Note: the PDK is modified. The flow below ran on IHP SG13G2 with a modified .lib file, in which the cells' delays, pin capacitances and power were randomly rescaled. The results are therefore not those of the original IHP SG13G2. The other PDK files (.lef, .gds, wire RC) are unchanged.

<file path="src/rtl/rca_pkg.sv">
// rtl/rca_pkg.sv - shared elaboration helpers for the pipelined ripple-carry adder
package rca_pkg;

  // True when WIDTH splits evenly into STAGES non-empty ripple segments.
  function automatic bit check_div(input int width, input int stages);
    return (stages >= 1) && (stages <= width) && ((width % stages) == 0);
  endfunction

endpackage

</file>
<file path="src/rtl/pipelined_rca_adder_if.sv">
// rtl/pipelined_rca_adder_if.sv - operand/result handshake bundle for pipelined_rca_adder
interface pipelined_rca_adder_if #(
  parameter int WIDTH = 16
);
  logic             in_valid;
  logic             in_ready;
  logic [WIDTH-1:0] a;
  logic [WIDTH-1:0] b;
  logic             cin;
  logic             out_valid;
  logic             out_ready;
  logic [WIDTH-1:0] sum;
  logic             carry;
  logic             ovf;

  modport master (
    output in_valid, a, b, cin, out_ready,
    input  in_ready, out_valid, sum, carry, ovf
  );

  modport slave (
    input  in_valid, a, b, cin, out_ready,
    output in_ready, out_valid, sum, carry, ovf
  );
endinterface

</file>
<file path="src/rtl/rca_chunk.sv">
// rtl/rca_chunk.sv - combinational CHUNK-bit ripple-carry segment
module rca_chunk #(
  parameter int CHUNK = 4
) (
  input  logic [CHUNK-1:0] a_i,
  input  logic [CHUNK-1:0] b_i,
  input  logic             cin_i,
  output logic [CHUNK-1:0] sum_o,
  output logic             cout_o,
  output logic             msb_cin_o
);
  logic [CHUNK:0] c;

  always_comb begin
    c     = '0;
    sum_o = '0;
    c[0]  = cin_i;
    for (int i = 0; i < CHUNK; i++) begin
      sum_o[i] = a_i[i] ^ b_i[i] ^ c[i];
      c[i+1]   = (a_i[i] & b_i[i]) | (c[i] & (a_i[i] ^ b_i[i]));
    end
  end

  assign cout_o    = c[CHUNK];
  // Carry into the segment MSB; only the top segment's copy feeds overflow.
  assign msb_cin_o = c[CHUNK-1];
endmodule

</file>
<file path="src/rtl/pipelined_rca_adder.sv">
// rtl/pipelined_rca_adder.sv - STAGES-deep pipelined ripple-carry adder with valid/ready
module pipelined_rca_adder
  import rca_pkg::*;
#(
  parameter int WIDTH  = 16,
  parameter int STAGES = 4
) (
  input  logic                 clk,
  input  logic                 rst,
  pipelined_rca_adder_if.slave bus
);
  localparam int CHUNK = WIDTH / STAGES;

  if (!check_div(WIDTH, STAGES)) begin : g_param_err
    $error("pipelined_rca_adder: WIDTH must be a multiple of STAGES (1..WIDTH)");
  end

  logic [STAGES-1:0]            valid_q;
  logic [STAGES-1:0]            carry_q;
  logic [STAGES-1:0][WIDTH-1:0] sum_q;
  logic [STAGES-1:0][WIDTH-1:0] a_q;
  logic [STAGES-1:0][WIDTH-1:0] b_q;
  logic                         ovf_q;

  logic [STAGES-1:0][CHUNK-1:0] ch_a;
  logic [STAGES-1:0][CHUNK-1:0] ch_b;
  logic [STAGES-1:0][CHUNK-1:0] ch_sum;
  logic [STAGES-1:0]            ch_cin;
  logic [STAGES-1:0]            ch_cout;
  logic [STAGES-1:0]            ch_msbc;

  logic [STAGES:0]              v_in;
  logic                         advance;
  logic                         unused_sink;

  // One global enable: the whole pipe moves together or holds together.
  assign advance = !valid_q[STAGES-1] || bus.out_ready;
  assign v_in    = {valid_q, bus.in_valid};

  for (genvar k = 0; k < STAGES; k++) begin : g_stage
    if (k == 0) begin : g_first
      assign ch_a[k]   = bus.a[CHUNK-1:0];
      assign ch_b[k]   = bus.b[CHUNK-1:0];
      assign ch_cin[k] = bus.cin;
    end else begin : g_rest
      // Skew registers are pre-shifted so the pending chunk is always in the low bits.
      assign ch_a[k]   = a_q[k-1][CHUNK-1:0];
      assign ch_b[k]   = b_q[k-1][CHUNK-1:0];
      assign ch_cin[k] = carry_q[k-1];
    end

    rca_chunk #(.CHUNK(CHUNK)) u_chunk (
      .a_i       (ch_a[k]),
      .b_i       (ch_b[k]),
      .cin_i     (ch_cin[k]),
      .sum_o     (ch_sum[k]),
      .cout_o    (ch_cout[k]),
      .msb_cin_o (ch_msbc[k])
    );
  end

  always_ff @(posedge clk) begin
    if (rst) begin
      valid_q <= '0;
      carry_q <= '0;
      sum_q   <= '0;
      a_q     <= '0;
      b_q     <= '0;
      ovf_q   <= 1'b0;
    end else if (advance) begin
      valid_q <= v_in[STAGES-1:0];
      if (bus.in_valid) begin
        sum_q[0]   <= WIDTH'(ch_sum[0]);
        carry_q[0] <= ch_cout[0];
        a_q[0]     <= bus.a >> CHUNK;
        b_q[0]     <= bus.b >> CHUNK;
      end
      for (int k = 1; k < STAGES; k++) begin
        if (valid_q[k-1]) begin
          sum_q[k]                   <= sum_q[k-1];
          sum_q[k][k*CHUNK +: CHUNK] <= ch_sum[k];
          carry_q[k]                 <= ch_cout[k];
          a_q[k]                     <= a_q[k-1] >> CHUNK;
          b_q[k]                     <= b_q[k-1] >> CHUNK;
        end
      end
      if (v_in[STAGES-1]) begin
        ovf_q <= ch_msbc[STAGES-1] ^ ch_cout[STAGES-1];
      end
    end
  end

  assign bus.in_ready  = advance;
  assign bus.out_valid = valid_q[STAGES-1];
  assign bus.sum       = sum_q[STAGES-1];
  assign bus.carry     = carry_q[STAGES-1];
  assign bus.ovf       = ovf_q;

  assign unused_sink = ^{a_q[STAGES-1], b_q[STAGES-1], ch_msbc, v_in[STAGES]};
endmodule

</file>
<file path="src/flat_wrapper.sv">
// flat-port wrapper written by rule: the top's interface ports become plain ports
module pipelined_rca_adder_flat import rca_pkg::*;
#(
  parameter int WIDTH  = 16,
  parameter int STAGES = 4
)
  (clk, rst, bus_in_valid, bus_a, bus_b, bus_cin, bus_out_ready, bus_in_ready, bus_out_valid, bus_sum, bus_carry, bus_ovf);
  pipelined_rca_adder_if #(.WIDTH(WIDTH)) bus_i ();
  input  logic clk;
  input  logic rst;
  input wire logic [$bits(bus_i.in_valid)-1:0] bus_in_valid;
  input wire logic [$bits(bus_i.a)-1:0] bus_a;
  input wire logic [$bits(bus_i.b)-1:0] bus_b;
  input wire logic [$bits(bus_i.cin)-1:0] bus_cin;
  input wire logic [$bits(bus_i.out_ready)-1:0] bus_out_ready;
  output wire logic [$bits(bus_i.in_ready)-1:0] bus_in_ready;
  output wire logic [$bits(bus_i.out_valid)-1:0] bus_out_valid;
  output wire logic [$bits(bus_i.sum)-1:0] bus_sum;
  output wire logic [$bits(bus_i.carry)-1:0] bus_carry;
  output wire logic [$bits(bus_i.ovf)-1:0] bus_ovf;
  assign bus_i.in_valid = bus_in_valid;
  assign bus_i.a = bus_a;
  assign bus_i.b = bus_b;
  assign bus_i.cin = bus_cin;
  assign bus_i.out_ready = bus_out_ready;
  assign bus_in_ready = bus_i.in_ready;
  assign bus_out_valid = bus_i.out_valid;
  assign bus_sum = bus_i.sum;
  assign bus_carry = bus_i.carry;
  assign bus_ovf = bus_i.ovf;
  pipelined_rca_adder #(.WIDTH(WIDTH), .STAGES(STAGES)) u_core (.clk(clk), .rst(rst), .bus(bus_i));
endmodule
</file>
<file path="config.mk">
export PLATFORM = ihp-sg13g2
export DESIGN_NAME = pipelined_rca_adder_flat
export DESIGN_NICKNAME = d
export VERILOG_FILES = /design/src/rtl/rca_pkg.sv /design/src/rtl/pipelined_rca_adder_if.sv /design/src/rtl/rca_chunk.sv /design/src/rtl/pipelined_rca_adder.sv /design/src/flat_wrapper.sv
export SDC_FILE = /design/constraint.sdc
export NUM_CORES = 1
export LEC_CHECK = 0
export BUFFER_PORTS_ARGS = -buffer_cell sg13g2_buf_1
export CORE_UTILIZATION = 59
export DETAILED_ROUTE_END_ITERATION = 7
export GPL_TIMING_DRIVEN = 1
export LIB_FILES = /design/modified/sg13g2_stdcell_typ_1p20V_25C.lib
export PLACE_DENSITY = 0.81
export SLEW_MARGIN = 20
export SYNTH_ARGS = -nofsm -noshare
export SYNTH_HDL_FRONTEND = slang
export SYNTH_SLANG_ARGS = --single-unit
</file>
<file path="constraint.sdc">
create_clock -name clk -period 1.3 [get_ports clk]
set_clock_uncertainty 0.1 [all_clocks]
set_input_delay 0.26 -clock clk [delete_from_list [all_inputs] [get_ports clk]]
set_output_delay 0.26 -clock clk [all_outputs]
set_load 0.02 [all_outputs]
</file>
<file path="ihp-sg13g2_excerpts/config.mk">
# From ihp-sg13g2/config.mk (excerpt)
# A value set with ?= is a default, which the design's own settings replace.
export DONT_USE_CELLS += \
sg13g2_lgcp_1 \
sg13g2_sighold \
sg13g2_slgcp_1 \
sg13g2_dfrbp_2
export IO_PLACER_V ?= Metal2
export IO_PLACER_H ?= Metal3
export CORE_MARGIN ?= 17.5
export PLACE_DENSITY ?= 0.65
export MIN_ROUTING_LAYER    ?= Metal2
export MAX_ROUTING_LAYER    ?= Metal5
</file>
<file path="ihp-sg13g2_excerpts/tech.lef">
# From ihp-sg13g2/lef/sg13g2_tech.lef (excerpt)
LAYER Metal2
  TYPE ROUTING ;
  DIRECTION VERTICAL ;
  PITCH 0.48 ;
  WIDTH 0.20 ;
END Metal2
LAYER Metal3
  TYPE ROUTING ;
  DIRECTION HORIZONTAL ;
  PITCH 0.42 ;
  WIDTH 0.20 ;
END Metal3
LAYER Metal4
  TYPE ROUTING ;
  DIRECTION VERTICAL ;
  PITCH 0.48 ;
  WIDTH 0.20 ;
END Metal4
LAYER Metal5
  TYPE ROUTING ;
  DIRECTION HORIZONTAL ;
  PITCH 0.42 ;
  WIDTH 0.20 ;
END Metal5
# From ihp-sg13g2/lef/sg13g2_stdcell.lef (excerpt)
SITE CoreSite
  CLASS CORE ;
  SIZE 0.48 BY 3.78 ;
END CoreSite
</file>
<file path="ihp-sg13g2_excerpts/setRC.tcl">
# From ihp-sg13g2/setRC.tcl (excerpt)
# Resistance in kohm and capacitance in pF, per um of wire. Final timing uses extracted values instead.
set_layer_rc -layer Metal2 -resistance 2.53519E-03 -capacitance 1.69121E-04
set_layer_rc -layer Metal3 -resistance 1.54329E-03 -capacitance 1.82832E-04
set_layer_rc -layer Metal4 -resistance 6.31424E-04 -capacitance 1.66454E-04
set_layer_rc -layer Metal5 -resistance 6.84051E-04 -capacitance 8.57431E-05
set_wire_rc -signal -resistance 2.07259E-03 -capacitance 1.73072E-04
set_wire_rc -clock -resistance 2.48603E-03 -capacitance 1.44812E-04
</file>
<file path="ihp-sg13g2_excerpts/modified/cells.lib">
/* modified .lib: these are not the original PDK's values */
/* Excerpt of the modified library that the flow read. It holds, for a selection of cell families,
   the type with the most total area after synthesis of the first run. It also covers part of the
   worst setup path after synthesis of the first run. Delay tables are given for some arcs of that
   path, cut to the rows and columns near its slews and loads. The other tables are samples, cut to
   their first index points. Other cells, attributes and tables are omitted. */
/* /design/modified/sg13g2_stdcell_typ_1p20V_25C.lib (modified) */
library (sg13g2_stdcell_typ_1p20V_25C) {
  delay_model : table_lookup;
  capacitive_load_unit (1,pf);
  leakage_power_unit : "1pW";
  time_unit : "1ns";
  voltage_unit : "1V";
  input_threshold_pct_fall : 50;
  input_threshold_pct_rise : 50;
  nom_voltage : 1.2;
  output_threshold_pct_fall : 50;
  output_threshold_pct_rise : 50;
  slew_lower_threshold_pct_fall : 20;
  slew_lower_threshold_pct_rise : 20;
  slew_upper_threshold_pct_fall : 80;
  slew_upper_threshold_pct_rise : 80;
  power_lut_template (POWER_7x7ds1) {
    variable_1 : input_transition_time;
    variable_2 : total_output_net_capacitance;
  }
  lu_table_template (TIMING_DELAY_7x7ds1) {
    variable_1 : input_net_transition;
    variable_2 : total_output_net_capacitance;
  }
  power_lut_template (passive_POWER_7x1ds1) {
    variable_1 : input_transition_time;
  }
  cell (sg13g2_a21oi_1) {
    area : 9.072;
    cell_leakage_power : 68.6862;
    pin (Y) {
      direction : "output";
      function : "!((A1*A2)+B1)";
      timing () {
        related_pin : "A1";
        timing_sense : negative_unate;
        timing_type : combinational;
        cell_rise (TIMING_DELAY_7x7ds1) {
          index_1 ("0.0186, 0.0966, 0.174");
          index_2 ("0.001, 0.0234, 0.039");
          values ( \
            "0.0351826, 0.134027, 0.201552", \
            "0.0544859, 0.158371, 0.226214", \
            "0.0650524, 0.178839, 0.247545" \
          );
        }
      }
      internal_power () {
        related_pin : "B1";
        rise_power (POWER_7x7ds1) {
          index_1 ("0.0186, 0.0966, 0.174");
          index_2 ("0.001, 0.0234");
          values ( \
            "0.00335127, 0.00401991", \
            "0.00326244, 0.00364802", \
            "0.00349256, 0.00353362" \
          );
        }
      }
    }
    pin (A1) {
      direction : "input";
      capacitance : 0.00259197;
      rise_capacitance : 0.00256789;
      fall_capacitance : 0.00261605;
    }
    pin (A2) {
      direction : "input";
      capacitance : 0.00262256;
      rise_capacitance : 0.00266241;
      fall_capacitance : 0.00258272;
    }
    pin (B1) {
      direction : "input";
      capacitance : 0.00247533;
      rise_capacitance : 0.00253597;
      fall_capacitance : 0.0024147;
    }
  }
  cell (sg13g2_and2_1) {
    area : 9.072;
    cell_leakage_power : 71.5572;
    pin (X) {
      direction : "output";
      function : "(A*B)";
    }
    pin (A) {
      direction : "input";
      capacitance : 0.00241543;
      rise_capacitance : 0.00241715;
      fall_capacitance : 0.0024137;
    }
    pin (B) {
      direction : "input";
      capacitance : 0.00240931;
      rise_capacitance : 0.00246002;
      fall_capacitance : 0.0023586;
    }
  }
  cell (sg13g2_and4_1) {
    area : 14.5152;
    pin (X) {
      direction : "output";
      function : "(A*B*C*D)";
      timing () {
        related_pin : "C";
        timing_sense : positive_unate;
        timing_type : combinational;
        cell_rise (TIMING_DELAY_7x7ds1) {
          index_1 ("0.0186, 0.0966, 0.174");
          index_2 ("0.001, 0.0234");
          values ( \
            "0.103115, 0.166358", \
            "0.124629, 0.188092", \
            "0.141026, 0.205362" \
          );
        }
      }
    }
    pin (A) {
      direction : "input";
      capacitance : 0.00225128;
      rise_capacitance : 0.00223858;
      fall_capacitance : 0.00226398;
    }
    pin (B) {
      direction : "input";
      capacitance : 0.002371;
      rise_capacitance : 0.00240375;
      fall_capacitance : 0.00233824;
    }
    pin (C) {
      direction : "input";
      capacitance : 0.00236663;
      rise_capacitance : 0.00240822;
      fall_capacitance : 0.00232504;
    }
    pin (D) {
      direction : "input";
      capacitance : 0.00237419;
      rise_capacitance : 0.00242475;
      fall_capacitance : 0.00232362;
    }
  }
  cell (sg13g2_buf_4) {
    area : 14.5152;
    pin (X) {
      direction : "output";
      function : "A";
      timing () {
        related_pin : "A";
        timing_sense : positive_unate;
        timing_type : combinational;
        cell_fall (TIMING_DELAY_7x7ds1) {
          index_1 ("0.0186, 0.0966, 0.174");
          index_2 ("0.001, 0.0936, 0.156");
          values ( \
            "0.0718113, 0.145643, 0.186368", \
            "0.114822, 0.189813, 0.230719", \
            "0.143204, 0.220594, 0.261463" \
          );
        }
      }
    }
    pin (A) {
      direction : "input";
      capacitance : 0.00307278;
      rise_capacitance : 0.00320314;
      fall_capacitance : 0.00294244;
    }
  }
  cell (sg13g2_buf_8) {
    area : 23.5872;
    cell_leakage_power : 484.883;
    pin (X) {
      direction : "output";
      function : "A";
    }
    pin (A) {
      direction : "input";
      capacitance : 0.0071096;
      rise_capacitance : 0.00722835;
      fall_capacitance : 0.00699086;
    }
  }
  cell (sg13g2_dfrbpq_1) {
    area : 48.9888;
    cell_leakage_power : 265.468;
    pin (Q) {
      direction : "output";
      function : "IQ";
      timing () {
        related_pin : "CLK";
        timing_sense : non_unate;
        timing_type : rising_edge;
        cell_rise (TIMING_DELAY_7x7ds1) {
          index_1 ("0.0186, 0.0966");
          index_2 ("0.0234, 0.039, 0.0648");
          values ( \
            "0.272514, 0.325793, 0.414193", \
            "0.319433, 0.372855, 0.460815" \
          );
        }
      }
    }
    pin (CLK) {
      direction : "input";
      capacitance : 0.00318513;
      rise_capacitance : 0.00341475;
      fall_capacitance : 0.00291724;
      internal_power () {
        rise_power (passive_POWER_7x1ds1) {
          index_1 ("0.0186, 0.0966");
          values ( \
            "0.0175644, 0.0169502" \
          );
        }
      }
    }
    pin (D) {
      direction : "input";
      capacitance : 0.00163256;
      rise_capacitance : 0.00162096;
      fall_capacitance : 0.00164418;
    }
    pin (RESET_B) {
      direction : "input";
      capacitance : 0.00584966;
      rise_capacitance : 0.00586108;
      fall_capacitance : 0.00584014;
    }
    ff (IQ,IQN) {
      clear : "RESET_B'";
      clocked_on : "CLK";
      next_state : "D";
    }
  }
  cell (sg13g2_inv_1) {
    area : 5.4432;
    cell_leakage_power : 27.7214;
    pin (Y) {
      direction : "output";
      function : "!(A)";
    }
    pin (A) {
      direction : "input";
      capacitance : 0.00283878;
      rise_capacitance : 0.00289001;
      fall_capacitance : 0.00278755;
    }
  }
  cell (sg13g2_inv_4) {
    area : 10.8864;
    pin (Y) {
      direction : "output";
      function : "!(A)";
      timing () {
        related_pin : "A";
        timing_sense : negative_unate;
        timing_type : combinational;
        cell_fall (TIMING_DELAY_7x7ds1) {
          index_1 ("0.0966, 0.174, 0.3294");
          index_2 ("0.001, 0.0936");
          values ( \
            "0.0294219, 0.108263", \
            "0.0367392, 0.139497", \
            "0.0458664, 0.186259" \
          );
        }
      }
    }
    pin (A) {
      direction : "input";
      capacitance : 0.0111089;
      rise_capacitance : 0.0113081;
      fall_capacitance : 0.0109096;
    }
  }
  cell (sg13g2_nand2_1) {
    area : 7.2576;
    cell_leakage_power : 59.3093;
    pin (Y) {
      direction : "output";
      function : "!(A*B)";
      timing () {
        related_pin : "A";
        timing_sense : negative_unate;
        timing_type : combinational;
        cell_rise (TIMING_DELAY_7x7ds1) {
          index_1 ("0.0186, 0.0966, 0.174");
          index_2 ("0.001, 0.0234, 0.039");
          values ( \
            "0.0272616, 0.104232, 0.156115", \
            "0.0524467, 0.155416, 0.209149", \
            "0.0650152, 0.19597, 0.256121" \
          );
        }
      }
      internal_power () {
        related_pin : "B";
        rise_power (POWER_7x7ds1) {
          index_1 ("0.0186, 0.0966, 0.174");
          index_2 ("0.001, 0.0234");
          values ( \
            "0.00232096, 0.00249651", \
            "0.00213945, 0.00233454", \
            "0.00227787, 0.00226116" \
          );
        }
      }
    }
    pin (A) {
      direction : "input";
      capacitance : 0.00274163;
      rise_capacitance : 0.00278126;
      fall_capacitance : 0.00270201;
    }
    pin (B) {
      direction : "input";
      capacitance : 0.00282921;
      rise_capacitance : 0.00294123;
      fall_capacitance : 0.00271719;
    }
  }
  cell (sg13g2_nor2_1) {
    area : 7.2576;
    cell_leakage_power : 66.3388;
    pin (Y) {
      direction : "output";
      function : "!(A+B)";
    }
    pin (A) {
      direction : "input";
      capacitance : 0.00386166;
      rise_capacitance : 0.00382547;
      fall_capacitance : 0.00389786;
    }
    pin (B) {
      direction : "input";
      capacitance : 0.00370721;
      rise_capacitance : 0.00380082;
      fall_capacitance : 0.00361358;
    }
  }
  cell (sg13g2_nor2b_2) {
    area : 12.7008;
    pin (Y) {
      direction : "output";
      function : "!(A+!B_N)";
      timing () {
        related_pin : "B_N";
        timing_sense : positive_unate;
        timing_type : combinational;
        cell_rise (TIMING_DELAY_7x7ds1) {
          index_1 ("0.0966, 0.174, 0.3294");
          index_2 ("0.001, 0.0468");
          values ( \
            "0.109589, 0.236999", \
            "0.13332, 0.261476", \
            "0.168162, 0.297821" \
          );
        }
      }
    }
    pin (A) {
      direction : "input";
      capacitance : 0.007203;
      rise_capacitance : 0.00740153;
      fall_capacitance : 0.00700447;
    }
    pin (B_N) {
      direction : "input";
      capacitance : 0.0034042;
      rise_capacitance : 0.00346078;
      fall_capacitance : 0.00334762;
    }
  }
  cell (sg13g2_o21ai_1) {
    area : 9.072;
    cell_leakage_power : 100.046;
    pin (Y) {
      direction : "output";
      function : "!((A1+A2)*B1)";
      timing () {
        related_pin : "A1";
        timing_sense : negative_unate;
        timing_type : combinational;
        cell_rise (TIMING_DELAY_7x7ds1) {
          index_1 ("0.0186, 0.0966");
          index_2 ("0.001, 0.0234, 0.039");
          values ( \
            "0.0588205, 0.196792, 0.291266", \
            "0.0839065, 0.225308, 0.320031" \
          );
        }
      }
    }
    pin (A1) {
      direction : "input";
      capacitance : 0.00414701;
      rise_capacitance : 0.00426094;
      fall_capacitance : 0.00403307;
    }
    pin (A2) {
      direction : "input";
      capacitance : 0.00410894;
      rise_capacitance : 0.00433887;
      fall_capacitance : 0.003879;
    }
    pin (B1) {
      direction : "input";
      capacitance : 0.00394784;
      rise_capacitance : 0.00405853;
      fall_capacitance : 0.00383716;
    }
  }
  cell (sg13g2_or3_1) {
    area : 12.7008;
    cell_leakage_power : 80.4692;
    pin (X) {
      direction : "output";
      function : "(A+B+C)";
      timing () {
        related_pin : "C";
        timing_sense : positive_unate;
        timing_type : combinational;
        cell_rise (TIMING_DELAY_7x7ds1) {
          index_1 ("0.0186, 0.0966");
          index_2 ("0.001, 0.0234");
          values ( \
            "0.0468115, 0.101693", \
            "0.0768972, 0.132524" \
          );
        }
      }
    }
    pin (A) {
      direction : "input";
      capacitance : 0.00238669;
      rise_capacitance : 0.00239643;
      fall_capacitance : 0.00237697;
    }
    pin (B) {
      direction : "input";
      capacitance : 0.00232542;
      rise_capacitance : 0.00235923;
      fall_capacitance : 0.00229161;
    }
    pin (C) {
      direction : "input";
      capacitance : 0.00221083;
      rise_capacitance : 0.00229944;
      fall_capacitance : 0.00212224;
    }
  }
  cell (sg13g2_tiehi) {
    area : 7.2576;
    cell_leakage_power : 41.8076;
    pin (L_HI) {
      direction : "output";
      function : "1";
    }
  }
  cell (sg13g2_xnor2_1) {
    area : 14.5152;
    cell_leakage_power : 93.4882;
    pin (Y) {
      direction : "output";
      function : "!(A^B)";
      timing () {
        related_pin : "A";
        timing_sense : non_unate;
        timing_type : combinational;
        cell_rise (TIMING_DELAY_7x7ds1) {
          index_1 ("0.0186, 0.0966, 0.174");
          index_2 ("0.001, 0.0234");
          values ( \
            "0.0641874, 0.21997", \
            "0.0966866, 0.257928", \
            "0.116876, 0.290713" \
          );
        }
      }
    }
    pin (A) {
      direction : "input";
      capacitance : 0.00477852;
      rise_capacitance : 0.00480673;
      fall_capacitance : 0.00475031;
    }
    pin (B) {
      direction : "input";
      capacitance : 0.00432506;
      rise_capacitance : 0.00434317;
      fall_capacitance : 0.00430696;
    }
  }
}
</file>
Results with the modified .lib:
* Yosys cells after proc, flatten, opt, wreduce, memory -nomap -nowiden
Index checks and enable logic that the tools add are counted.
** Operators by class
- Bitwise operators :: 81
- Reductions and logical operators :: 6
** Operators by type and width (number)
- $xor A1 B1 Y1 :: 33
- $and A1 B1 Y1 :: 32
- $or A1 B1 Y1 :: 16
- $reduce_and A2 Y1 :: 4
- $logic_not A1 Y1 :: 1
- $logic_or A1 B1 Y1 :: 1
** Storage, ports and cells
- Word-level logic and storage cells :: 103
- Register bits :: 97

* Depth between registers and ports, before layout
Gate-level depths: netlist of the first run.
- Depth in word-level cells :: 10
- Mapped depth :: 7

* By module
Synthesis of the first run repeated with hierarchy kept, for this count alone.
** Second synthesis, totals
- Cell total of the unflattened synthesis :: 508
- Area total of the unflattened synthesis :: 9668.8 µm²
** Modules (own cells, without submodules)
- pipelined_rca_adder :: area each 8173.9 µm², cells each 392, times used 1
- rca_chunk :: area each 373.7 µm², cells each 29, times used 4

* Worst setup path after synthesis of the first run
Ideal clock, no wire load.
- Path type :: register -> register
- From :: reg u_core.valid_q[3]
- To :: reg u_core.sum_q[23] (netlist name)
- Arrival :: 0.878 ns
- Stages on the path, launching flop included :: 8
- Setup slack :: 0.177 ns
- Data required time :: 1.055 ns
- Setup time :: 0.145 ns
- Period minus slack after synthesis :: 1.123 ns
- Path through :: dfrbpq_1 > nor2b_2 > inv_4 > and2_1 > buf_4 > nand2_1 > or3_1 > and4_1
** Between the ends
- Longest elaborated chain between the ends :: 3
** Ends and longest elaborated chain
- from (decl) :: RTL line pipelined_rca_adder.sv:18 : logic [STAGES-1:0] valid_q;
- from (signal assigned) :: RTL line pipelined_rca_adder.sv:71 : valid_q <= v_in[STAGES-1:0];
- $logic_not A1 Y1 :: RTL line pipelined_rca_adder.sv:37 : assign advance = !valid_q[STAGES-1] || bus.out_ready;
- $logic_or A1 B1 Y1 :: RTL line pipelined_rca_adder.sv:37
- named net bus_in_ready :: RTL line flat_wrapper.sv:16 : output wire logic [$bits(bus_i.in_ready)-1:0] bus_in_ready;
- $reduce_and A2 Y1 (no line)
- to (signal, indexed assignment) :: RTL line pipelined_rca_adder.sv:80 : sum_q[k] <= sum_q[k-1];
- to (signal, indexed assignment) :: RTL line pipelined_rca_adder.sv:81 : sum_q[k][k*CHUNK +: CHUNK] <= ch_sum[k];
- to (decl) :: RTL line pipelined_rca_adder.sv:20 : logic [STAGES-1:0][WIDTH-1:0] sum_q;
The timed path passes the listed nets, and every way through them passes these cells.
A chain may end at the register's enable or synchronous reset.

* Final worst setup path of the first run
- From :: reg u_core.valid_q[3]
- To :: out bus_in_ready
** Between the ends
- Longest elaborated chain between the ends :: 2
** Ends and longest elaborated chain (RTL line)
- $logic_not A1 Y1 :: pipelined_rca_adder.sv:37
- $logic_or A1 B1 Y1 :: pipelined_rca_adder.sv:37
- to (decl) :: flat_wrapper.sv:16
Every way passes these cells.

* The excerpt's cells in the synthesized netlist of the first run
** Instances and area
- dfrbpq_1 :: number 97, area of all instances 4751.9 µm²
- nand2_1 :: number 156, area of all instances 1132.2 µm²
- a21oi_1 :: number 100, area of all instances 907.2 µm²
- buf_8 :: number 14, area of all instances 330.2 µm²
- xnor2_1 :: number 22, area of all instances 319.3 µm²
- o21ai_1 :: number 19, area of all instances 172.4 µm²
- buf_4 :: number 7, area of all instances 101.6 µm²
- nor2_1 :: number 14, area of all instances 101.6 µm²
- or3_1 :: number 5, area of all instances 63.5 µm²
- inv_1 :: number 8, area of all instances 43.5 µm²
- and2_1 :: number 4, area of all instances 36.3 µm²
- and4_1 :: number 2, area of all instances 29.0 µm²
- nor2b_2 :: number 1, area of all instances 12.7 µm²
- inv_4 :: number 1, area of all instances 10.9 µm²
- tiehi :: number 1, area of all instances 7.3 µm²
- types not in the excerpt (16) :: number 98, area of all instances 1112.2 µm²
- total :: number 549, area of all instances 9131.8 µm²

* Slew, load and delay along the worst setup path after synthesis of the first run
Ideal clock, no wire load.
** Start of the path
- Path type :: register -> register
- Launch clock arrival :: 0.0000 ns
** Arcs
- dfrbpq_1 :: pins CLK->Q, edges rise->rise, input transition 0.0000 ns, fanout 2, load 0.0235 pF, cell delay 0.2615 ns, output arrival 0.2615 ns
- nor2b_2 :: pins B_N->Y, edges rise->rise, input transition 0.1272 ns, fanout 5, load 0.0239 pF, cell delay 0.1829 ns, output arrival 0.4444 ns
- inv_4 :: pins A->Y, edges rise->fall, input transition 0.1093 ns, fanout 9, load 0.0505 pF, cell delay 0.0748 ns, output arrival 0.5193 ns
- and2_1 :: pins B->X, edges fall->fall, input transition 0.0546 ns, fanout 1, load 0.0029 pF, cell delay 0.0631 ns, output arrival 0.5823 ns
- buf_4 :: pins A->X, edges fall->fall, input transition 0.0167 ns, fanout 7, load 0.0275 pF, cell delay 0.0919 ns, output arrival 0.6742 ns
- nand2_1 :: pins A->Y, edges fall->rise, input transition 0.0410 ns, fanout 1, load 0.0023 pF, cell delay 0.0394 ns, output arrival 0.7136 ns
- or3_1 :: pins C->X, edges rise->rise, input transition 0.0408 ns, fanout 1, load 0.0024 pF, cell delay 0.0588 ns, output arrival 0.7724 ns
- and4_1 :: pins C->X, edges rise->rise, input transition 0.0204 ns, fanout 1, load 0.0016 pF, cell delay 0.1054 ns, output arrival 0.8778 ns
** At the end point
- Arrival :: 0.8778 ns
- Data required time :: 1.0549 ns
- Setup slack :: 0.1771 ns

Results with the modified .lib:
==> results of run 1 <==
[cells in the mapped netlist (all sizes together)]
| library cell | instances |
|---|---|
| nand2 | 180 |
| or3 | 5 |
| xnor2 | 22 |
| and3 | 1 |
| a21oi | 110 |
| tiehi | 1 |
| buf | 57 |
| a22oi | 2 |
| nor3 | 4 |
| dfrbpq | 97 |
| a21o | 5 |
| nor2 | 14 |
| or2 | 3 |
| nand3b | 1 |
| o21ai | 19 |
| inv | 9 |
| nor4 | 1 |
| nor2b | 1 |
| nand2b | 2 |
| xor2 | 4 |
| and2 | 4 |
| and4 | 2 |
| nand3 | 5 |
[power by group through the flow]
stage	Sequential (mW)	Clock (mW)	Combinational, mW
2_1_floorplan	6.68	0	0.285
3_3_place_gp	6.70	0	0.308
3_5_place_dp	6.70	0	0.322
4_1_cts	6.61	2.05	0.365
5_1_grt	6.61	2.17	0.425
6_report	6.62	2.01	0.375
[layer usage]
metal   vias to the layer above  global-route usage  part of all wire
Metal2                     1717              0.2151              0.55
Metal5                        -                   0            0.0018
Metal1                     2167                   -                 -
Metal3                       74              0.1191              0.42
Metal4                        4                   0             0.034
[worst reg2reg max path, delay by kind of cell, from the launching register on]
kind            cells  stage delay [ns]
simple gates        3             0.34
buf+inv             3             0.34
flops               1             0.23
compound gates      1             0.06
[per-stage QoR]
stage | worst slack [ns] | utilization | setup TNS [ns] | hold slack [ns] | power (mW)
2_1_floorplan | 0.1771 | - | 0 | 0.2105 | 6.969
3_3_place_gp | 0.04784 | 0.6549 | 0 | 0.2230 | 7.003
3_5_place_dp | -0.04399 | 0.6549 | -0.1900 | 0.2272 | 7.022
4_1_cts | 0.0003341 | 0.7227 | 0 | 0.006680 | 9.031
5_1_grt | -0.03797 | 0.7259 | -0.04245 | 0.01010 | 9.208
6_report | 0.04947 | 0.7259 | 0 | 0.02520 | 9.001
[timing repair]
item,4_1_cts,5_1_grt
resized for setup,2,7
hold buffers,24,0
setup endpoints to repair,1,29
pin swaps,0,0
setup buffers,1,3
hold endpoints to repair,24,0
[sequential cells by signal (all words and copies together), names as in the netlist]
signal and cells:
u_core.a_q 24, u_core.b_q 24, u_core.sum_q 24, u_core.bus.sum 16
u_core.carry_q 4, u_core.valid_q 4, u_core.bus.ovf 1
[cell families (layout without fill, tap and decap cells)]
logic type,Yosys count,in the layout,share of synthesized area
AOI/OAI and AO/OA,136,136,0.1434
xor gates and xnor gates,26,26,0.04133
buffers and inverters,66,177,0.09617
DFF,97,97,0.5204
other,1,97,0.0007948
and+or+nand+nor,223,223,0.1979
[path summary, 6_finish.rpt]
| check | start | end |
|---|---|---|
| max | u_core.valid_q[3]$_SDFFE_PP0P_ | bus_in_ready |
| min | bus_a[3] | u_core.carry_q[0]$_SDFFE_PP0P_ |
| max reg2reg | u_core.valid_q[3]$_SDFFE_PP0P_ | u_core.a_q[23]$_SDFFE_PP0P_ |
| min reg2reg | u_core.bus.sum[12]$_SDFFE_PP0P_ | u_core.bus.sum[12]$_SDFFE_PP0P_ |
[final cells by class]
| type | count | share of cell area |
|---|---|---|
| Sequential cell | 97 | 0.4370 |
| Inverter | 9 | 0.005006 |
| Multi-Input combinational cell | 385 | 0.3217 |
| Tie cell | 97 | 0.06474 |
| Clock buffer | 32 | 0.05607 |
| Timing Repair Buffer | 136 | 0.1155 |
==> impl_metrics.csv, run 1 <==
group,metric,value,unit
power_and_ir_drop,p_seq_frac,0.735,
placed_design,io_buffers,56,
timing,period_share,0.9619,
power_and_ir_drop,cellLeakagePower,219.0,nW
synthesis,ys_seq_elements,97,
floorplanning,design.die.area,25410,um^2
outcome,status,"finished, violations left",
layout,finalNetCount,780,
detailed_routing,wire_per_inst,19.40,um
timing,setup_violations,0,
detailed_routing,wl_metal2,8008,um
flow_run,cap_violations,0,
placed_design,globalplace.congestion,0.5147,
layout,fin_area,10870,um^2
placed_design,dpl-instance-area,9810,um^2
global_route,first_global_vias,4118,
synthesis,syn_area_per_cell,16.63,um^2
setup_path,path_buf_inv,2,
setup_path,path_class,"flop to output port",
setup_path,setup.worst_path.start_class,"flop",
synthesis,syn_inst,549,
timing,slew_violations,0,
timing,clock.fmax,0.7997,GHz
power_and_ir_drop,ir_worst_vdd,30.98,mV
layout,layout_common_cells,"nand2_1, a21oi_1, dfrbpq_1, tiehi, buf_1",
setup_path,path_depth,3,
layout,num_antenna_cells,0,
cts,cts_root_buf,"buf_4",
synthesis,synth_top_area_cell,"dfrbpq_1",
setup_path,crit_chain,"nor2b_2 > inv_4 > buf_8",
synthesis,ys_warn_count,1,
setup_path,slowest_stage,"dfrbpq_1",
global_route,grt_util_all_layers,0.08062,
layout,num-fill-cells,659,
timing,hold_viol,0,
placed_design,place_hpwl,11020,um
synthesis,synthTopCellsByArea,"dfrbpq_1, nand2_1, a21oi_1",
setup_path,crit_fanout,7,
outcome,violations,"max-fanout violations",
hold_path,hold_depth,3,
cts,clock_latency,0.37,ns
power_and_ir_drop,p_switching,1.029,mW
detailed_routing,final_antenna_net_count,0,
floorplanning,die_w,159.4,um
floorplanning,initial_utilization,0.6096,
layout,final_common_cell,"nand2_1",
power_and_ir_drop,clkPwrFrac,0.223,
setup_path,reg2reg_depth,7,
floorplanning,num_io_pins,57,
setup_path,crit_path_max_incr_delay,0.23,ns
setup_path,critical_path.endpoint_type,"output port",
detailed_routing,drc,0,
detailed_routing,vias_per_cell,5.241,
layout,ff_latch_area,4752,um^2
setup_path,worstPathRequired,0.94,ns
global_route,grt-ovfl-total,0,
detailed_routing,vias,3962,
cts,clk_path_buf_depth,2,
layout,multi_input_comb_area,3498,um^2
timing,relSlewSlack,0.9071,
setup_path,critPathArrivalTime,0.89,ns
hold_path,min_path_type,"input port to flop",
detailed_routing,first_pass_iters,4,
global_route,antenna_found_initial,0,
setup_path,r2r_setup_slack,0.09,ns
layout,fin_cells,756,
cts,clk_pin_slew_worst_paths,0.04,ns
power_and_ir_drop,combPwrFrac,0.042,
power_and_ir_drop,switching_share,0.1143,
synthesis,ys_seq_area_frac,0.5204,
power_and_ir_drop,p_int,7.972,mW
timing,rsz0062_at_grt,"yes",
setup_path,cp_top_family,"flip-flops",
detailed_routing,wl,14670,um
global_route,grt_pass1_wl,24280,um
floorplanning,rows,32,
floorplanning,core-area,14980,um^2
detailed_routing,metal4WireLength,501,um
synthesis,yosys.area.top_type_share,0.5204,
timing,tightest_slew,0.2328,ns
timing,drv_fanout,1,
floorplanning,tap_cells,0,
timing,min_period,1.251,ns
power_and_ir_drop,power_density,827.8,nW/um^2
layout,syn2layout_area_growth,19.07,%
floorplanning,die_h,159.4,um
detailed_routing,drtIter0Drc,201,
global_route,grt_max_degree,17,
cts,clkSinkCount,97,
cts,cts_buffers,17,
cts,cts_tree,"built",
cts,cts_htree_levels,4,
synthesis,ys_types,31,
placed_design,dp.cells,696,
synthesis,synth_area,9132,um^2
layout,final_layout_size_suffix_gt1_frac,0.1151,
detailed_routing,wl_metal3,6129,um
Note: power is estimated with default switching activity, not from simulation.
==> inputs of run 2 (changes only) <==
--- a/config.mk
+++ b/config.mk
@@ -10,8 +10,9 @@
 export DETAILED_ROUTE_END_ITERATION = 7
 export GPL_TIMING_DRIVEN = 1
 export LIB_FILES = /design/modified/sg13g2_stdcell_typ_1p20V_25C.lib
-export PLACE_DENSITY = 0.81
+export PLACE_DENSITY = 0.82
 export SLEW_MARGIN = 20
 export SYNTH_ARGS = -nofsm -noshare
 export SYNTH_HDL_FRONTEND = slang
 export SYNTH_SLANG_ARGS = --single-unit
+export TNS_END_PERCENT = 5
Results with the modified .lib:
==> impl_metrics.csv, run 2 (synthesis results as in run 1) <==
group,metric,value,unit
setup_path,critPathArrivalTime,0.95,ns
setup_path,slowest_stage,"dfrbpq_1",
cts,cts_htree_levels,4,
floorplanning,rows,32,
hold_path,min-delay-start,"bus_b[3]",
timing,setup_violations,1,
detailed_routing,wl_metal3,6267,um
cts,clk_path_buf_depth,2,
detailed_routing,wire_per_inst,19.39,um
global_route,grt_pass1_wl,25040,um
detailed_routing,top_layer,"Metal4",
cts,clock_latency,0.37,ns
floorplanning,die_h,159.4,um
layout,num_antenna_cells,0,
detailed_routing,drtIter0Drc,228,
cts,clkSinkCount,97,
setup_path,crit_fanout,3,
hold_path,min_path_type,"input port to flop",
setup_path,r2r_setup_slack,0.05,ns
detailed_routing,wl_metal2,8078,um
detailed_routing,wl,14770,um
global_route,grt-ovfl-total,0,
floorplanning,core-area,14980,um^2
timing,fin_tns_setup,-0.008878,ns
timing,drv_fanout,1,
power_and_ir_drop,ir_worst_vdd,16.36,mV
detailed_routing,metal4WireLength,425,um
flow_run,cap_violations,0,
placed_design,dp.cells,697,
setup_path,reg2reg_depth,8,
timing,whs,0.03120,ns
global_route,grt_max_degree,17,
detailed_routing,vias,4067,
setup_path,critical_path.startpoint,"u_core.valid_q[3]$_SDFFE_PP0P_",
detailed_routing,drc,0,
hold_path,hold_depth,3,
layout,syn2layout_area_growth,20.74,%
floorplanning,num_io_pins,57,
layout,fin_cells,762,
cts,cts_root_buf,"buf_4",
timing,fin_ws,-0.008878,ns
global_route,grt_util_all_layers,0.08359,
layout,layout_common_cells,"nand2_1, a21oi_1, dfrbpq_1, tiehi, buf_1",
setup_path,rr_startpoint,"u_core.valid_q[3]$_SDFFE_PP0P_",
setup_path,path_class,"flop to output port",
global_route,antenna_found_initial,0,
floorplanning,design.die.area,25410,um^2
cts,cts_buffers,17,
layout,postLayoutCoreUtil,0.7361,
setup_path,setup.worst_path.start_class,"flop",
cts,clk_pin_slew_worst_paths,0.04,ns
hold_path,hold_path_end,"u_core.carry_q[0]$_SDFFE_PP0P_",
outcome,violations,"max-fanout violations, negative setup slack",
setup_path,worstPathRequired,0.94,ns
timing,tightest_slew,0.2413,ns
placed_design,place_hpwl,10960,um
detailed_routing,final_antenna_net_count,0,
timing,min_period,1.309,ns
floorplanning,initial_utilization,0.6096,
layout,final_common_cell,"nand2_1",
outcome,status,"finished, violations left",
floorplanning,tap_cells,0,
timing,relSlewSlack,0.9037,
detailed_routing,vias_per_cell,5.337,
setup_path,crit_path_max_incr_delay,0.23,ns
floorplanning,die_w,159.4,um
global_route,first_global_vias,4183,
layout,final_layout_size_suffix_gt1_frac,0.1247,
power_and_ir_drop,cellLeakagePower,215.9,nW
setup_path,critical_path.endpoint_type,"output port",
placed_design,io_buffers,56,
power_and_ir_drop,power_density,818.3,nW/um^2
timing,hold_viol,0,
cts,cts_tree,"built",
timing,slew_violations,0,
setup_path,r2r_end,"u_core.sum_q[18]$_SDFFE_PP0P_",
setup_path,crit_chain,"nor2b_2 > inv_4 > buf_8 > buf_16",
layout,finalNetCount,786,
timing,period_share,1.007,
detailed_routing,first_pass_iters,4,
timing,clock.fmax,0.7640,GHz
power_and_ir_drop,p_total,9.023,mW
layout,top_regs,"u_core.a_q x24, u_core.b_q x24, u_core.sum_q x24",
placed_design,globalplace.congestion,0.5101,
timing,rsz0062_at_grt,"yes",
run 2: worst max path at each step:
stage / to / slack (ns)
finish: bus_in_ready / -0.009
global route: bus_in_ready / -0.09
CTS: bus_in_ready / -0.03
detailed placement: u_core.sum_q[3]$_SDFFE_PP0P_ / 0.01
global placement: u_core.sum_q[3]$_SDFFE_PP0P_ / 0.05
floorplan: u_core.sum_q[23]$_SDFFE_PP0P_ / 0.18
run 2: per-stage QoR:
stage | instance area (um^2) | worst slack (ns)
after global placement | 9816 | 0.05185
after CTS | 10930 | -0.03006
after global routing | 11030 | -0.09039
after floorplan | 9829 | 0.1771
after detailed placement | 9816 | 0.01417
final | 11030 | -0.008878
run 2: repair_timing:
action	CTS	global route
pin swaps	0	3
setup buffers	5	3
hold endpoints to repair	25	0
gates cloned	0	0
resized for setup	5	19
hold buffers	25	0
endpoints found under the setup margin	1	53
run 2: metal layers:
metal	vias up	global-route usage
Metal1	2175	-
Metal2	1809	0.2242
Metal3	83	0.1226
Metal4	0	0
Metal5	-	0
run 2: layout make-up:
class,instances,area (um^2)
inverter,9,54.43
tie,97,704.0
multi-input combinational,385,3500
timing repair buffer,142,1406
clock buffer,32,609.6
sequential,97,4752
fill,633,3954
run 2: critical path, delay by kind of cell, from the launching register on:
family / cells / cell delay, ns
buffers and inverters: 3 / 0.22
flip-flops: 1 / 0.23
AND/OR/NAND/NOR: 1 / 0.13
run 2: power by group:
group	internal [mW]	total (mW)	switching (mW)
combinational	0.176	0.394	0.218
clock	1.24	2.01	0.779
sequential	6.57	6.61	0.0400
total	7.99	9.02	1.04
==> inputs of run 3 (changes only) <==
--- a/config.mk
+++ b/config.mk
@@ -7,6 +7,7 @@
 export LEC_CHECK = 0
 export BUFFER_PORTS_ARGS = -buffer_cell sg13g2_buf_1
 export CORE_UTILIZATION = 59
+export CTS_CLUSTER_DIAMETER = 50
 export DETAILED_ROUTE_END_ITERATION = 7
 export GPL_TIMING_DRIVEN = 1
 export LIB_FILES = /design/modified/sg13g2_stdcell_typ_1p20V_25C.lib
==> constraint.sdc (replaced) <==
create_clock -name clk -period 1.4 [get_ports clk]
set_clock_uncertainty 0.1 [all_clocks]
set_input_delay 0.28 -clock clk [delete_from_list [all_inputs] [get_ports clk]]
set_output_delay 0.28 -clock clk [all_outputs]
set_load 0.02 [all_outputs]
Results with the modified .lib:
==> impl_metrics.csv, run 3 (synthesis results as in run 1) <==
group,metric,value,unit
global_route,grt-ovfl-total,0,
global_route,antenna_found_initial,0,
floorplanning,die_w,159.4,um
power_and_ir_drop,ir_worst_vdd,10.31,mV
cts,cts_tree,"built",
setup_path,crit_fanout,8,
outcome,status,"finished, violations left",
global_route,grt_util_all_layers,0.07781,
layout,fin_cells,751,
timing,rsz0062_at_grt,"no",
placed_design,dp.cells,695,
detailed_routing,first_pass_iters,4,
flow_run,cap_violations,0,
timing,setup_violations,0,
timing,slew_violations,0,
placed_design,place_hpwl,10840,um
timing,min_period,1.295,ns
setup_path,setup.worst_path.start_class,"flop",
setup_path,path_class,"flop to output port",
floorplanning,die_h,159.4,um
timing,period_share,0.9253,
layout,finalNetCount,775,
setup_path,critPathArrivalTime,0.92,ns
detailed_routing,drtIter0Drc,141,
cts,clk_pin_slew_worst_paths,0.04,ns
detailed_routing,vias_per_cell,5.240,
cts,clk_path_buf_depth,2,
detailed_routing,drc,0,
floorplanning,rows,32,
layout,top_regs,"u_core.a_q x24, u_core.b_q x24, u_core.sum_q x24",
setup_path,critical_path.endpoint_type,"output port",
global_route,grt_use_metal3,0.1191,
power_and_ir_drop,power_density,772.8,nW/um^2
layout,syn2layout_area_growth,18.32,%
cts,clkSinkCount,97,
timing,fin_tns_setup,0,ns
layout,num_antenna_cells,0,
timing,drv_fanout,1,
placed_design,io_buffers,56,
cts,cts_htree_levels,4,
power_and_ir_drop,cellLeakagePower,218.8,nW
detailed_routing,final_antenna_net_count,0,
timing,hold_viol,0,
hold_path,min_path_type,"input port to flop",
layout,num-fill-cells,681,
cts,cts_root_buf,"buf_4",
global_route,grt.metal2_usage,0.2022,
floorplanning,design.die.area,25410,um^2
layout,final_common_cell,"nand2_1",
floorplanning,tap_cells,0,
global_route,busiest_layer,"Metal2",
layout,layout_common_cells,"nand2_1, a21oi_1, dfrbpq_1, tiehi, buf_1",
detailed_routing,wire_per_inst,18.84,um
outcome,violations,"max-fanout violations",
timing,clock.fmax,0.7719,GHz
floorplanning,initial_utilization,0.6096,
global_route,grt_pass1_wl,23540,um
detailed_routing,wl,14150,um
global_route,metal4_usage,0,
timing,relSlewSlack,0.9083,
floorplanning,num_io_pins,57,
timing,tightest_slew,0.2299,ns
cts,cts_buffers,17,
placed_design,globalplace.congestion,0.5103,
cts,clock_latency,0.37,ns
layout,final_layout_size_suffix_gt1_frac,0.1079,
setup_path,worstPathRequired,1.02,ns
global_route,grt_max_degree,17,
global_route,first_global_vias,4055,
detailed_routing,vias,3935,
floorplanning,core-area,14980,um^2
==> run 3: metal layers <==
metal,routed length [um],vias up,part of all wire
Metal1,-,2153,-
Metal4,315,0,0.022
Metal5,0,-,0
Metal3,6040,67,0.43
Metal2,7794,1715,0.55
==> run 3: area by class of cell <==
cell class | count | area (um^2) | area share
clock buffer | 32 | 609.6 | 0.05642
inverter | 9 | 54.43 | 0.005038
multi-input combinational | 385 | 3495 | 0.3234
sequential | 97 | 4752 | 0.4398
tie | 97 | 704.0 | 0.06516
timing repair buffer | 131 | 1190 | 0.1102
==> run 3: power by group <==
group | switching [mW] | internal, mW
Combinational | 0.194 | 0.148
Sequential | 0.0370 | 6.11
Clock | 0.719 | 1.15
Total | 0.950 | 7.40
==> run 3: timing repair <==
item,in CTS,in global routing
hold buffers,23,1
setup endpoints to repair,0,1
resized for setup,0,1
setup buffers,0,0
endpoints found under the hold margin,23,1
==> run 3: path summary, 6_finish.rpt <==
check                                                     start                         endpoint  slack, ns  cells after the start
worst max-delay path             u_core.valid_q[3]$_SDFFE_PP0P_                     bus_in_ready       0.10                      3
worst min-delay path                                   bus_a[3]   u_core.carry_q[0]$_SDFFE_PP0P_       0.05                      3
worst max register to register   u_core.valid_q[3]$_SDFFE_PP0P_   u_core.bus.sum[8]$_SDFFE_PP0P_       0.17                      7
worst min register to register  u_core.bus.sum[13]$_SDFFE_PP0P_  u_core.bus.sum[13]$_SDFFE_PP0P_       0.24                      2
==> run 3: critical path, cell delays in order, from the launching register on <==
cell and delay, ns:
dfrbpq_1 0.23, nor2b_2 0.13, inv_4 0.06, buf_2 0.12
==> run 3: through the flow <==
step                worst slack (ns)  hold WS [ns]  cell area, um^2    util  total power [mW]
global placement              0.1467        0.2224             9801  0.6543             6.500
finish                        0.1046       0.04664            10800  0.7213             8.350
global route                0.003649       0.04689            10800  0.7213             8.532
floorplan                     0.2771        0.2105             9829       -             6.471
detailed placement           0.08741        0.2270             9801  0.6543             6.514
CTS                          0.05553      0.003301            10790  0.7201             8.374
